$ cat config.mk
export PLATFORM = asap7
export DESIGN_NAME = swap_sched
export DESIGN_NICKNAME = d
export VERILOG_FILES = /design/src/rtl/swap_sched.sv
export SDC_FILE = /design/constraint.sdc
export NUM_CORES = 1
export LEC_CHECK = 0
export BUFFER_PORTS_ARGS = -buffer_cell BUFx2_ASAP7_75t_R
export CORE_MARGIN = 1
export CORE_UTILIZATION = 54
export CORNER = BC
export DETAILED_ROUTE_END_ITERATION = 8
export GPL_TIMING_DRIVEN = 0
export HOLD_SLACK_MARGIN = 3.0
export PLACE_DENSITY_LB_ADDON = 0.25
export SYNTH_ARGS = -nofsm -noshare
export SYNTH_HDL_FRONTEND = slang
export SYNTH_SLANG_ARGS = --single-unit
$ cat constraint.sdc
# times in ps, capacitances in fF
create_clock -name clk -period 200 [get_ports clk]
set_input_delay 20 -clock clk [delete_from_list [all_inputs] [get_ports clk]]
set_output_delay 20 -clock clk [all_outputs]
set_load 10 [all_outputs]
$ cat src/rtl/swap_sched.sv
// swap_sched: arbitrates NREQ requesters onto one internal a/b exchange unit, one job at a time.
// Optional macro SWAP_SCHED_FIXED_PRIO_EN selects fixed lowest-index priority instead of round-robin.
module swap_sched #(
    parameter int NREQ = 2,
    parameter int DW   = 8,
    parameter int CW   = 4
) (
    input  logic               clk,
    input  logic               rst,
    input  logic [NREQ-1:0]    req_i,
    input  logic [NREQ*DW-1:0] a_i,
    input  logic [NREQ*DW-1:0] b_i,
    input  logic [NREQ*CW-1:0] cnt_i,
    output logic [NREQ-1:0]    gnt_o,
    output logic [2:0]         id_o,
    output logic               busy_o,
    output logic               done_o,
    output logic [DW-1:0]      a_o,
    output logic [DW-1:0]      b_o
);
    localparam int IW = (NREQ > 1) ? $clog2(NREQ) : 1;

    typedef enum logic [1:0] {IDLE, LOAD, SWAP, DONE} state_t;
    state_t state, state_nxt;

    logic [DW-1:0] a_arr   [NREQ];
    logic [DW-1:0] b_arr   [NREQ];
    logic [CW-1:0] cnt_arr [NREQ];
    logic [DW-1:0] a_q, b_q;
    logic [CW-1:0] rem_q;
    logic          found;
    logic [IW-1:0] win;

    always_comb begin
        for (int r = 0; r < NREQ; r++) begin
            a_arr[r]   = a_i[r*DW +: DW];
            b_arr[r]   = b_i[r*DW +: DW];
            cnt_arr[r] = cnt_i[r*CW +: CW];
        end
    end

`ifdef SWAP_SCHED_FIXED_PRIO_EN
    always_comb begin
        found = 1'b0;
        win   = '0;
        for (int i = 0; i < NREQ; i++) begin
            if (!found && req_i[IW'(i)]) begin
                found = 1'b1;
                win   = IW'(i);
            end
        end
    end
`else
    logic [IW-1:0] rr_last;
    int            idx;

    // Search begins just after the last winner so a held request cannot starve others.
    always_comb begin
        found = 1'b0;
        win   = '0;
        idx   = 0;
        for (int i = 0; i < NREQ; i++) begin
            idx = (int'(rr_last) + 1 + i) % NREQ;
            if (!found && req_i[IW'(idx)]) begin
                found = 1'b1;
                win   = IW'(idx);
            end
        end
    end

    always_ff @(posedge clk) begin
        if (rst)
            rr_last <= IW'(NREQ - 1);
        else if (state == IDLE && found)
            rr_last <= win;
    end
`endif

    always_ff @(posedge clk) begin
        if (rst)
            state <= IDLE;
        else
            state <= state_nxt;
    end

    always_comb begin
        state_nxt = state;
        case (state)
            IDLE:    if (found) state_nxt = LOAD;
            LOAD:    state_nxt = (rem_q == '0) ? DONE : SWAP;
            SWAP:    if (rem_q == CW'(1)) state_nxt = DONE;
            DONE:    state_nxt = IDLE;
            default: state_nxt = IDLE;
        endcase
    end

    // Results are copied out on the edge entering DONE so a_o/b_o stay stable while swapping.
    always_ff @(posedge clk) begin
        if (rst) begin
            gnt_o <= '0;
            id_o  <= '0;
            a_q   <= '0;
            b_q   <= '0;
            rem_q <= '0;
            a_o   <= '0;
            b_o   <= '0;
        end else begin
            gnt_o <= '0;
            case (state)
                IDLE: begin
                    if (found) begin
                        a_q        <= a_arr[win];
                        b_q        <= b_arr[win];
                        rem_q      <= cnt_arr[win];
                        gnt_o[win] <= 1'b1;
                        id_o       <= 3'(win);
                    end
                end
                LOAD: begin
                    if (rem_q == '0) begin
                        a_o <= a_q;
                        b_o <= b_q;
                    end
                end
                SWAP: begin
                    a_q   <= b_q;
                    b_q   <= a_q;
                    rem_q <= rem_q - CW'(1);
                    if (rem_q == CW'(1)) begin
                        a_o <= b_q;
                        b_o <= a_q;
                    end
                end
                default: ;
            endcase
        end
    end

    assign busy_o = (state != IDLE);
    assign done_o = (state == DONE);

endmodule

Word-level counts from Yosys, hierarchy flattened
Cells that the tools add are included.
{ "totals": {"out_inout_bits": 23, "in_bits": 44, "regBits": 42} }
{ "op_classes": {"n_eq_ne": 7, "magnitude_cmp": 5, "reduce_logical": 14, "n_addsub": 3, "mux": 35, "bitwise_logic": 3} }
{ "ops": {"columns": ["cell", "count"], "rows": [
  ["2-to-1 mux 8 bit", 12],
  ["case mux 8 bit (2 select lines)", 4],
  ["2-to-1 mux 4 bit", 4],
  ["2-to-1 mux 1 bit", 10],
  ["case mux 2 bit (4 select lines)", 1],
  ["case mux 4 bit (2 select lines)", 1],
  ["less-than comparator 1 x 3 -> 1 bit (second input constant)", 2],
  ["inequality test 2 bit (second input constant)", 3],
  ["AND reduction 2 bit", 3],
  ["nonzero test 2 bit", 3],
  ["== test 2 bit (second input constant)", 2],
  ["== test 4 x 1 -> 1 bit (second input constant)", 1],
  ["logical NOT 4 bit", 1],
  ["2-to-1 mux 2 bit", 2],
  ["subtractor 4 x 1 -> 4 bit (second input constant)", 1],
  ["logical AND 1 bit", 3],
  ["AND reduction 3 bit", 1],
  ["OR reduction 3 bit", 1],
  ["adder 1 bit (second input constant)", 2],
  ["== test 2 x 1 -> 1 bit (second input constant)", 1],
  [">= comparator 2 bit (second input constant)", 1],
  ["logical NOT 2 bit", 1],
  ["less-than comparator 1 x 2 -> 1 bit (second input constant)", 1],
  ["NOT 1 bit", 2],
  ["4 further kinds", 4]
]} }

Depth between registers and ports, before layout
Gate-level depths: netlist of run 1.
{ "depth": {"word_depth": 14, "mapped_depth": 7, "ltp_nobuf": 5} }

Worst setup path after synthesis of run 1
Ideal clock, no wire load.
{ "synth_path": {"path_kind": "register to register", "from": "register state[1]", "to": "register a_o[0]", "arrival_ps": 154.7, "period_less_slack_ps": 169.8, "t_required_ps": 184.9, "path_stages_with_launch": 7, "setup_slack_ps": 30.2, "cell_sequence": "DFFHQNx1 -> INVx1 -> AND3x1 -> OA21x2 -> BUFx3 -> OA211x2 -> OA21x2"} }
{ "synth_via": {"elab_chain_cells": 3, "word_cells_on_any_way": 7, "classes_between": "eq/ne (4); mux (1); reduce/logical (2)"} }
{ "synth_lines": {"columns": ["item", "line", "source"], "rows": [
  ["from (decl)", "24", "state_t state, state_nxt;"],
  ["from (signal assigned)", "83", "state <= state_nxt;"],
  ["== test 2 x 1 -> 1 bit / == test 2 bit (equally long branches)", "109", "case (state)"],
  ["inequality test 2 bit (no line) / nonzero test 2 bit (equally long branches)", null, null],
  ["AND reduction 3 bit (no line)", null, null],
  ["to (signal assigned)", "121", "a_o <= a_q;"],
  ["to (signal assigned)", "130", "a_o <= b_q;"],
  ["to (decl)", "18", "output logic [DW-1:0] a_o,"]
]} }
Parallel ways exist; a longest one is shown, timed or not.
A chain may end at the register's enable or synchronous reset.

Worst setup path after layout of run 1
{ "layout_path": {"from": "register state[1]", "to": "register b_q[6]"} }
{ "layout_via": {"elab_chain_cells": 3, "word_cells_on_any_way": 6, "classes_between": "eq/ne (2); mux (1); reduce/logical (3)"} }
{ "layout_lines": {"columns": ["item", "line", "source"], "rows": [
  ["== test 2 bit / logical NOT 2 bit (equally long branches)", "109", null],
  ["nonzero test 2 bit (no line) / inequality test 2 bit (equally long branches)", null, null],
  ["AND reduction 2 bit (no line)", null, null],
  ["to (signal assigned)", "113", "b_q <= b_arr[win];"],
  ["to (signal assigned)", "127", "b_q <= a_q;"],
  ["to (decl)", "29", "logic [DW-1:0] a_q, b_q;"]
]} }
Parallel ways exist; a longest one is shown, timed or not.

==> results of run 1 <==
## cells in the mapped netlist
cell type,n
NAND2x1,6
AND3x1,42
BUFx3,3
NOR2x1,20
DFFHQNx1,42
AO21x1,7
OA211x2,20
BUFx6f,2
OA21x2,21
AO32x1,18
INVx1,43
XOR2x2,1
OAI21x1,2
AO221x1,16
AND2x2,5
BUFx2,25
OR3x1,18
AND3x2,1
TIELOx1,1
INVx5,1
## flip-flops by register name, indices dropped and copies added (netlist names), 2 cells and up
| name | count |
|---|---|
| gnt_o | 2 |
| rem_q | 4 |
| a_o | 8 |
| b_q | 8 |
| b_o | 8 |
| a_q | 8 |
| state | 2 |
## layout make-up
class                           count  area [sq um]
Clock buffer                        8        0.7873
Multi-Input combinational cell    177         17.98
Inverter                           44         1.983
Fill cell                         350         20.27
Buffer                             30         2.377
Timing Repair Buffer               65         4.739
Tap cell                           58         1.691
Sequential cell                    42         12.25
Tie cell                            2       0.08748
## timing repair
item	CTS	global route
hold endpoints to repair	2	0
hold buffers	2	0
setup endpoints to repair	0	0
## how the worst max path moves through the flow
stage | start | end | slack (ps) | depth (start not counted)
global placement | state[1]$_SDFFE_PP0P_ | a_o[0]$_SDFFE_PP0P_ | 16 | 6
floorplan | state[1]$_SDFFE_PP0P_ | a_o[0]$_SDFFE_PP0P_ | 30 | 6
detailed placement | state[1]$_SDFFE_PP0P_ | b_o[1]$_SDFFE_PP0P_ | 16 | 6
global route | state[1]$_SDFFE_PP0P_ | b_q[6]$_SDFFE_PP0P_ | 8 | 5
CTS | state[0]$_SDFFE_PP0P_ | busy_o | 17 | 4
finish | state[1]$_SDFFE_PP0P_ | b_q[6]$_SDFFE_PP0P_ | 13 | 5
## routing by layer
metal / vias up / wire length, microns / share of wire, %
M1: 1183 / - / -
M2: 1522 / 280 / 36
M3: 212 / 366 / 46
M4: 35 / 109 / 14
M5: 0 / 32 / 4.1
M6: 0 / 0 / 0
M7: - / 0 / 0
## through the flow
step / hold slack, ps / cells / area (sq um) / total power [W]
6_report: 3.431 / 426 / 41.89 / 0.0009498
5_1_grt: 3.029 / 426 / 41.89 / 0.0009734
4_1_cts: 3.580 / 426 / 41.89 / 0.0009471
3_5_place_dp: 31.56 / 416 / 40.96 / 0.0007678
3_3_place_gp: 31.35 / 416 / 40.96 / 0.0007651
2_1_floorplan: 16.37 / 295 / 34.67 / 0.0007036
## worst max-delay path: cells and delay by family, from the launching register on
family                 cells  cell delay, ps
DFF                        1              51
buffers and inverters      3              74
AOI/OAI and AO/OA          2              52
## kinds of logic (layout without fill, tap and decap cells)
group	after synthesis	count (layout)
simple gates	92	92
compound gates	84	84
buf+inv	74	147
flops	42	42
other cells	1	2
xor+xnor	1	1
## report_power, final
| group | internal, W | total [W] | switching [W] |
|---|---|---|---|
| Sequential | 0.000374 | 0.000392 | 0.0000179 |
| Clock | 0.0000860 | 0.000192 | 0.000106 |
| Combinational | 0.000159 | 0.000366 | 0.000207 |
| Total | 0.000619 | 0.000950 | 0.000330 |
==> flow_summary.yaml, run 1 <==
logic_synthesis:
  synth_comb_area_leader: "compound AO/OA/AOI/OAI gates"
  ys_ff_latch: 42
  synth_area_per_cell_sq_um: 0.1178
  synth_compound_gate_area_share_pct: 28.17
  ys_top_cells_by_area: "DFFHQNx1 35%, AND3x1 11%, AO221x1 6.7%"
  synth_top_area_share_pct: 35.37
  yosysWarningCount: 1
  synthAdderAreaFrac_pct: 0
  synthSimpleGateAreaFrac_pct: 23.28
  synth_cell_types: 20
  netlist_area_sq_um: 34.63
  ys_seq_area_share_pct: 35.37
  synth_xor_area_share_pct: 0.4632
  synth_largest_area_cell: "DFFHQNx1"
  synth_cells: 294
worst_setup_path:
  critical_path.max_stage_delay_ps: 51
  critical_path.slowest_cell: "DFFHQNx1"
  crit_path_category: "reg -> reg"
  critical_path.max_fanout: 10
  crit_path_cell_trace: "INVx1, BUFx2, OAI21x1, BUFx2, AO32x1"
  path_common_cell: "BUFx2"
  critical_path.endpoint_type: "flip-flop"
  reg_to_reg_endpoint: "b_q[6]$_SDFFE_PP0P_"
  reg2reg_slack_ps: 13
  r2r_start: "state[1]$_SDFFE_PP0P_"
  worstPathRequired_ps: 232
  worstRegToRegCells: 5
  crit_arrival_ps: 220
  timing.critical_path.from_type: "flip-flop"
clock_network:
  cts_root_buf: "BUFx2"
  cts_setup_buffers: 0
  clock_latency_ps: 41
  cts_buffers: 5
  worst_setup_hold_path_clk_slew_ps: 29
  cts.sink_count: 42
  cts_tree: "built"
  cts_htree_levels: 2
  cts_resized: 0
  cts.path.max_buffers: 2
grt:
  grt_start_max_net_pins: 13
  grt_util_m2_pct: 21.23
  grt.total_usage_pct: 9.757
  groute.layer.m4.usage_pct: 4.150
  number_of_global_route_vias_before_repair: 2711
  grt_pass1_wl_microns: 1253
  groute.layer.m3.usage_pct: 19.14
  final_global_route_overflow_total: 0
  busiest_layer: "M2"
flow_run:
  maxCapViolCount: 0
floorplan:
  fp.dieArea_sq_um: 100.1
  die_height_microns: 10.01
  die_x_microns: 10.01
  initial_utilization_pct: 55.71
  fp-row-count: 29
  pin_count: 67
  core_sq_um: 62.15
routing:
  drt_pass1_iterations: 4
  drt_first_iter_violations: 107
  wl_per_cell_microns: 1.850
  ant_nets: 0
  vias: 2952
  finalWirelength_microns: 788
  drc: 0
  via_per_inst: 6.930
sta:
  clock.fmax_mhz: 5337
  tightest_slew_ps: 56.00
  finalCritPeriodShare_pct: 93.68
  fin_worst_skew_ps: 3.562
  hold_violations: 0
  report.final.slew_viol_count: 0
  finalCriticalPeriod_ps: 187.4
  setup_repair_after_global_routing_missed_its_margin: "false"
  relSlewSlack_pct: 82.50
  setup-tns-final_ps: 0
  final_critical_path_setup_slack_ps: 12.64
  finalSetupViolCount: 0
worst_hold_path:
  hold_worst_path_end: "rem_q[0]$_SDFFE_PP0P_"
  worstHoldPathType: "in -> reg"
  min_path_cells: 4
  startpoint_of_the_tightest_hold_check_path: "rst"
place:
  gp_congestion: 0.5437
  post-place-ws_ps: 15.57
  detailed_place_hpwl_microns: 602.6
  io_buffer_count: 63
final_layout:
  nets: 411
  synthToLayoutAreaGrowth_pct: 20.97
  most-common-layout-cells: "96 x BUFx2, 43 x INVx1, 42 x AND3x1, 42 x DFFHQNx1, 21 x OA21x2"
  drive_above_1_share_pct: 41.30
  diodes: 0
  final_core_utilization_pct: 67.39
  final_common_cell: "BUFx2"
outcome:
  outcome: "complete, no violations"
pwr:
  leakage_component_of_the_power_nw: 26.02
  powerDensity_nw_per_um2: 22670
  ir_worst_vdd_uv: 4380
No activity file was read; power rests on OpenSTA's default activity.
==> run 2, diff against run 1 <==
--- a/config.mk
+++ b/config.mk
@@ -5,7 +5,7 @@
 export SDC_FILE = /design/constraint.sdc
 export NUM_CORES = 1
 export LEC_CHECK = 0
-export BUFFER_PORTS_ARGS = -buffer_cell BUFx2_ASAP7_75t_R
+export BUFFER_PORTS_ARGS = -buffer_cell BUFx3_ASAP7_75t_R
 export CORE_MARGIN = 1
 export CORE_UTILIZATION = 54
 export CORNER = BC
==> run 2 against run 1 <==
Clock skew grew 0.18 ps. Global-route usage is essentially flat. Power shrank 1.8%. Via count grew 0.34%. Critical path type unchanged. Critical endpoint is now a_q[1]$_SDFFE_PP0P_. Combinational power grew 4%. Largest power group unchanged. Critical path depth is the same. Routed wire length shrank 0.89%. Clock power shrank 16%. Highest routed layer unchanged. Non-clock buffer count grew 5. First-iteration DRC count shrank 12%. Hold slack gained 0.82 ps. Sequential share of layout area shrank 0.76 points.
==> flow_summary.yaml, run 2 (synthesis gave the netlist of run 1 again) <==
clock_network:
  cts_tree: "built"
  cts_buffers: 5
  worst_setup_hold_path_clk_slew_ps: 29
  cts_root_buf: "BUFx2"
  cts.sink_count: 42
  clock_latency_ps: 41
  cts_htree_levels: 2
  cts.path.max_buffers: 2
  cts_resized: 0
floorplan:
  die_x_microns: 10.01
  pin_count: 67
  fp-row-count: 29
  fp.dieArea_sq_um: 100.1
  die_height_microns: 10.01
  core_sq_um: 62.15
  initial_utilization_pct: 55.71
worst_setup_path:
  r2r_start: "state[1]$_SDFFE_PP0P_"
  crit_path_category: "reg -> reg"
  reg2reg_slack_ps: 15
  timing.critical_path.from_type: "flip-flop"
  reg_to_reg_endpoint: "a_q[1]$_SDFFE_PP0P_"
  worstRegToRegCells: 5
  crit_arrival_ps: 217
  worstPathRequired_ps: 232
  critical_path.endpoint_type: "flip-flop"
  critical_path.max_fanout: 10
pwr:
  powerDensity_nw_per_um2: 21690
  ir_worst_vdd_uv: 5580
  leakage_component_of_the_power_nw: 27.65
  fin_total_pwr_w: 0.0009329
sta:
  hold_violations: 0
  final_critical_path_setup_slack_ps: 15.32
  report.final.slew_viol_count: 0
  finalSetupViolCount: 0
  clock.fmax_mhz: 5415
  finalCriticalPeriod_ps: 184.7
  setup_repair_after_global_routing_missed_its_margin: "false"
  tightest_slew_ps: 51.64
  fin_worst_skew_ps: 3.741
  setup-tns-final_ps: 0
  relSlewSlack_pct: 83.86
  finalCritPeriodShare_pct: 92.34
grt:
  number_of_global_route_vias_before_repair: 2746
  grt_pass1_wl_microns: 1253
  grt_start_max_net_pins: 14
  grt.total_usage_pct: 9.767
  final_global_route_overflow_total: 0
place:
  post-place-ws_ps: 16.45
  io_buffer_count: 63
  detailed_place_hpwl_microns: 594.9
  gp_congestion: 0.5373
worst_hold_path:
  worstHoldPathType: "in -> reg"
  min_path_cells: 3
  hold_worst_path_end: "b_q[7]$_SDFFE_PP0P_"
  startpoint_of_the_tightest_hold_check_path: "b_i[7]"
final_layout:
  seq_area_sq_um: 12.25
  final_core_utilization_pct: 69.20
  diodes: 0
  drive_above_1_share_pct: 42.09
  multiInputGateArea_sq_um: 17.98
  final_common_cell: "BUFx3"
  nets: 416
  num-fill-cells: 364
  synthToLayoutAreaGrowth_pct: 24.21
  most-common-layout-cells: "66 x BUFx3, 43 x INVx1, 42 x AND3x1, 42 x DFFHQNx1, 37 x BUFx2"
routing:
  drt_pass1_iterations: 4
  finalWirelength_microns: 781
  drt_first_iter_violations: 94
  via_per_inst: 6.872
  ant_nets: 0
  vias: 2962
  wl_per_cell_microns: 1.812
  drc: 0
outcome:
  outcome: "complete, no violations"
flow_run:
  maxCapViolCount: 0
[run 2: worst max path at each step]
stage | start | end | slack (ps)
global placement | state[1]$_SDFFE_PP0P_ | b_q[7]$_SDFFE_PP0P_ | 17
floorplan | state[1]$_SDFFE_PP0P_ | a_o[0]$_SDFFE_PP0P_ | 30
detailed placement | state[1]$_SDFFE_PP0P_ | b_q[7]$_SDFFE_PP0P_ | 16
finish | state[1]$_SDFFE_PP0P_ | a_q[1]$_SDFFE_PP0P_ | 15
global route | state[1]$_SDFFE_PP0P_ | b_q[7]$_SDFFE_PP0P_ | 9
CTS | state[1]$_SDFFE_PP0P_ | a_q[1]$_SDFFE_PP0P_ | 17
[run 2: what timing repair did]
item	CTS	global route
setup buffers	0	0
hold endpoints to repair	3	4
hold buffers	3	4
[run 2: metrics by stage]
| stage | cell area (sq um) | cells | hold slack, ps |
|---|---|---|---|
| finish | 43.01 | 431 | 4.254 |
| global route | 43.01 | 431 | 3.050 |
| CTS | 42.72 | 427 | 3.118 |
| detailed placement | 41.87 | 416 | 29.64 |
| global placement | 41.87 | 416 | 29.49 |
| floorplan | 34.67 | 295 | 16.37 |
[run 2: power by group]
group / internal, W / switching, W
Sequential: 0.000374 / 0.0000179
Clock: 0.0000517 / 0.000110
Combinational: 0.000171 / 0.000207
[run 2: cell type report]
class	count	share of cell area, %
Inverter	44	4.610
Buffer	30	5.525
Clock buffer	6	1.119
Tie cell	2	0.2034
Clock inverter	2	0.3390
Multi-Input combinational cell	177	41.80
Tap cell	58	3.932
Timing Repair Buffer	70	14.00
Sequential cell	42	28.47
[run 2: worst max-delay path, stage by stage (launching register included)]
cell and delay [ps]:
DFFHQNx1 51, INVx1 17, BUFx2 26, OAI21x1 31, BUFx2 30, AO32x1 20
[run 2: layer usage]
layer	routed length [microns]	track usage, %	up-vias	share of wire [%]
M4	118	4.889	33	15
M7	0	0	-	0
M2	271	20.96	1508	35
M5	29	2.699	0	3.7
M6	0	0	0	0
M3	362	18.98	228	46
M1	-	-	1193	-
==> run 3, diff against run 2 <==
--- a/config.mk
+++ b/config.mk
@@ -5,9 +5,10 @@
 export SDC_FILE = /design/constraint.sdc
 export NUM_CORES = 1
 export LEC_CHECK = 0
+export ABC_AREA = 1
 export BUFFER_PORTS_ARGS = -buffer_cell BUFx3_ASAP7_75t_R
 export CORE_MARGIN = 1
-export CORE_UTILIZATION = 54
+export CORE_UTILIZATION = 55
 export CORNER = BC
 export DETAILED_ROUTE_END_ITERATION = 8
 export GPL_TIMING_DRIVEN = 0
==> run 3 against run 2 <==
Largest cell class unchanged. Final area rose by 14%. Critical endpoint is now b_o[4]$_SDFFE_PP0P_. Area after synthesis rose by 8.5%. Power rose by 74%. Clock power rose by 19%. Critical path depth rose by 3. Highest routed layer unchanged. Routed wire length rose by 6.1%. Sequential power rose by 28%.
==> flow_summary.yaml, run 3 <==
clock_network:
  cts_root_buf: "BUFx2"
  cts_tree: "built"
  worst_setup_hold_path_clk_slew_ps: 28
  cts_htree_levels: 2
  clock_latency_ps: 40
  cts.path.max_buffers: 2
  cts.sink_count: 42
  cts_buffers: 5
worst_setup_path:
  critical_path.slowest_cell: "DFFHQNx2"
  crit_arrival_ps: 217
  critical_path.max_fanout: 9
  crit_path_category: "reg -> reg"
  critical_path.max_stage_delay_ps: 52
  critPathTopFamily: "buffers and inverters"
  critical_path.endpoint_type: "flip-flop"
  timing.critical_path.from_type: "flip-flop"
  path_common_cell: "AOI21x1"
  reg2reg_slack_ps: 12
  worstPathRequired_ps: 229
  critPathBufInv: 3
  crit_path_cell_trace: "INVx2, NAND2x2, AOI21x1, BUFx6f, AOI21x1, BUFx3, NAND2x1, AOI21x1"
grt:
  grt.total_usage_pct: 9.987
  number_of_global_route_vias_before_repair: 3117
  grt_pass1_wl_microns: 1377
  grt_start_max_net_pins: 13
  final_global_route_overflow_total: 0
sta:
  finalCritPeriodShare_pct: 94.17
  setup-tns-final_ps: 0
  tightest_slew_ps: 53.82
  finalSetupViolCount: 0
  fin_worst_skew_ps: 3.266
  finalCriticalPeriod_ps: 188.3
  relSlewSlack_pct: 83.18
  setup_repair_after_global_routing_missed_its_margin: "false"
  hold_violations: 0
  report.final.slew_viol_count: 0
  clock.fmax_mhz: 5309
final_layout:
  final_core_utilization_pct: 73.86
  nets: 473
  diodes: 0
  final_common_cell: "BUFx3"
  most-common-layout-cells: "69 x BUFx3, 66 x BUFx2, 51 x OAI21x1"
  drive_above_1_share_pct: 45.35
  synthToLayoutAreaGrowth_pct: 30.69
  summed_area_of_non_filler_cells_in_the_final_layout_sq_um: 49.11
logic_synthesis:
  synth_cell_types: 19
  synth_cells: 312
  postSynth.asyncResetShare_pct: 0
  yosys.cell_count.top_type: "OAI21x1"
  ys_seq_area_share_pct: 32.60
  synth_largest_area_cell: "DFFHQNx1"
  netlist_area_sq_um: 37.57
  synth_area_per_cell_sq_um: 0.1204
  ys_ff_latch: 42
  synth_ff_type: "DFFHQNx1"
  synth_top_area_share_pct: 32.60
  ys_top_cells_by_area: "DFFHQNx1 33%, OAI21x1 16%, AOI21x1 13%"
  synth_top_cells_by_count: "51 x OAI21x1, 42 x DFFHQNx1, 41 x AOI21x1"
  yosysWarningCount: 1
routing:
  finalWirelength_microns: 829
  drt_first_iter_violations: 16
  drt-m2-wl_microns: 291
  vias: 3105
  drc: 0
  wl_per_cell_microns: 1.692
  m3_length_microns: 418
  wl_m4_microns: 85
  via_per_inst: 6.337
  drt_pass1_iterations: 4
  ant_nets: 0
place:
  detailed_place_hpwl_microns: 602.3
  io_buffer_count: 62
  placed_cell_area_sq_um: 44.79
  gp_congestion: 0.5380
outcome:
  outcome: "complete, no violations"
flow_run:
  maxCapViolCount: 0
floorplan:
  initial_utilization_pct: 56.51
  core_sq_um: 66.48
  fp.dieArea_sq_um: 105.4
  fp-row-count: 30
  die_height_microns: 10.27
  die_x_microns: 10.27
  pin_count: 67
worst_hold_path:
  worstHoldPathType: "in -> reg"
pwr:
  leakage_component_of_the_power_nw: 30.50
  fin_total_pwr_w: 0.001622
  powerDensity_nw_per_um2: 33030
  ir_worst_vdd_uv: 7457
==> run 3: cell types whose count changed after synthesis, moves of 6 or more <==
| cell | change |
|---|---|
| OAI21x1 | +49 |
| AOI21x1 | +41 |
| AND3x1 | -38 |
| AO21x1 | +23 |
| OA211x2 | -20 |
| AO32x1 | -18 |
| OR3x1 | -18 |
| AO221x1 | -16 |
| NAND2x1 | +16 |
| INVx1 | -11 |
| OR2x2 | +11 |
| AND2x2 | +9 |
| NOR2x1 | -9 |
| BUFx2 | -6 |
==> run 3: cells by family after synthesis <==
group | Yosys count | share of synthesized area [%]
AO/OA/AOI/OAI | 149 | 43.07
XOR/XNOR | 1 | 0.4269
buffers and inverters | 56 | 8.964
flip-flops | 42 | 32.60
other | 1 | 0.1164
AND/OR/NAND/NOR | 63 | 14.82
==> run 3: worst paths after layout <==
| check | depth (start not counted) | end | startpoint |
|---|---|---|---|
| min | 4 | b_q[3]$_SDFFE_PP0P_ | b_i[11] |
| min reg2reg | 3 | b_o[2]$_SDFFE_PP0P_ | b_o[2]$_SDFFE_PP0P_ |
| max reg2reg | 8 | b_o[4]$_SDFFE_PP0P_ | state[1]$_SDFFE_PP0P_ |
| max | 8 | b_o[4]$_SDFFE_PP0P_ | state[1]$_SDFFE_PP0P_ |
==> run 3: worst register-to-register path, stage by stage (launching register included) <==
cell	delay, ps
DFFHQNx2	52
INVx2	17
NAND2x2	21
AOI21x1	12
BUFx6f	18
AOI21x1	18
BUFx3	22
NAND2x1	9
AOI21x1	9
==> run 3: repair_timing <==
item / 4_1_cts / 5_1_grt
hold endpoints to repair: 18 / 1
setup endpoints to repair: 10 / 15
setup buffers: 2 / 3
gates resized for setup: 1 / 1
hold buffers: 41 / 1
pin swaps: 0 / 0
==> run 3: area by class of cell <==
class	count	area, sq um
Tie cell	2	0.08748
Inverter	33	1.458
Multi-Input combinational cell	213	21.91
Fill cell	338	17.38
Timing Repair Buffer	109	8.923
Sequential cell	42	12.26
Clock buffer	8	0.7873
Buffer	23	1.925
Tap cell	60	1.750
==> run 3: routing by layer <==
metal  global-route usage, %  part of all wire, %  up-vias
M1                         -                    -     1264
M2                     20.29                   35     1617
M3                     21.45                   50      181
M4                     3.293                   10       43
M5                     3.271                  3.9        0
M6                         0                    0        0
M7                         0                    0        -
==> run 3: metrics by stage <==
stage | std cells | hold slack [ps] | setup WS (ps)
4_1_cts | 486 | 3.071 | 4.266
3_3_place_gp | 435 | 35.75 | -13.45
5_1_grt | 490 | 3.001 | 4.471
6_report | 490 | 3.584 | 11.65
2_1_floorplan | 313 | 23.81 | 3.605
3_5_place_dp | 435 | 36.03 | -15.04
==> run 3: power breakdown <==
part / leakage [nW] / internal (W) / switching (W)
combinational: 23.1 / 0.000389 / 0.000540
clock: 0.576 / 0.0000861 / 0.000106
sequential: 6.83 / 0.000440 / 0.0000617
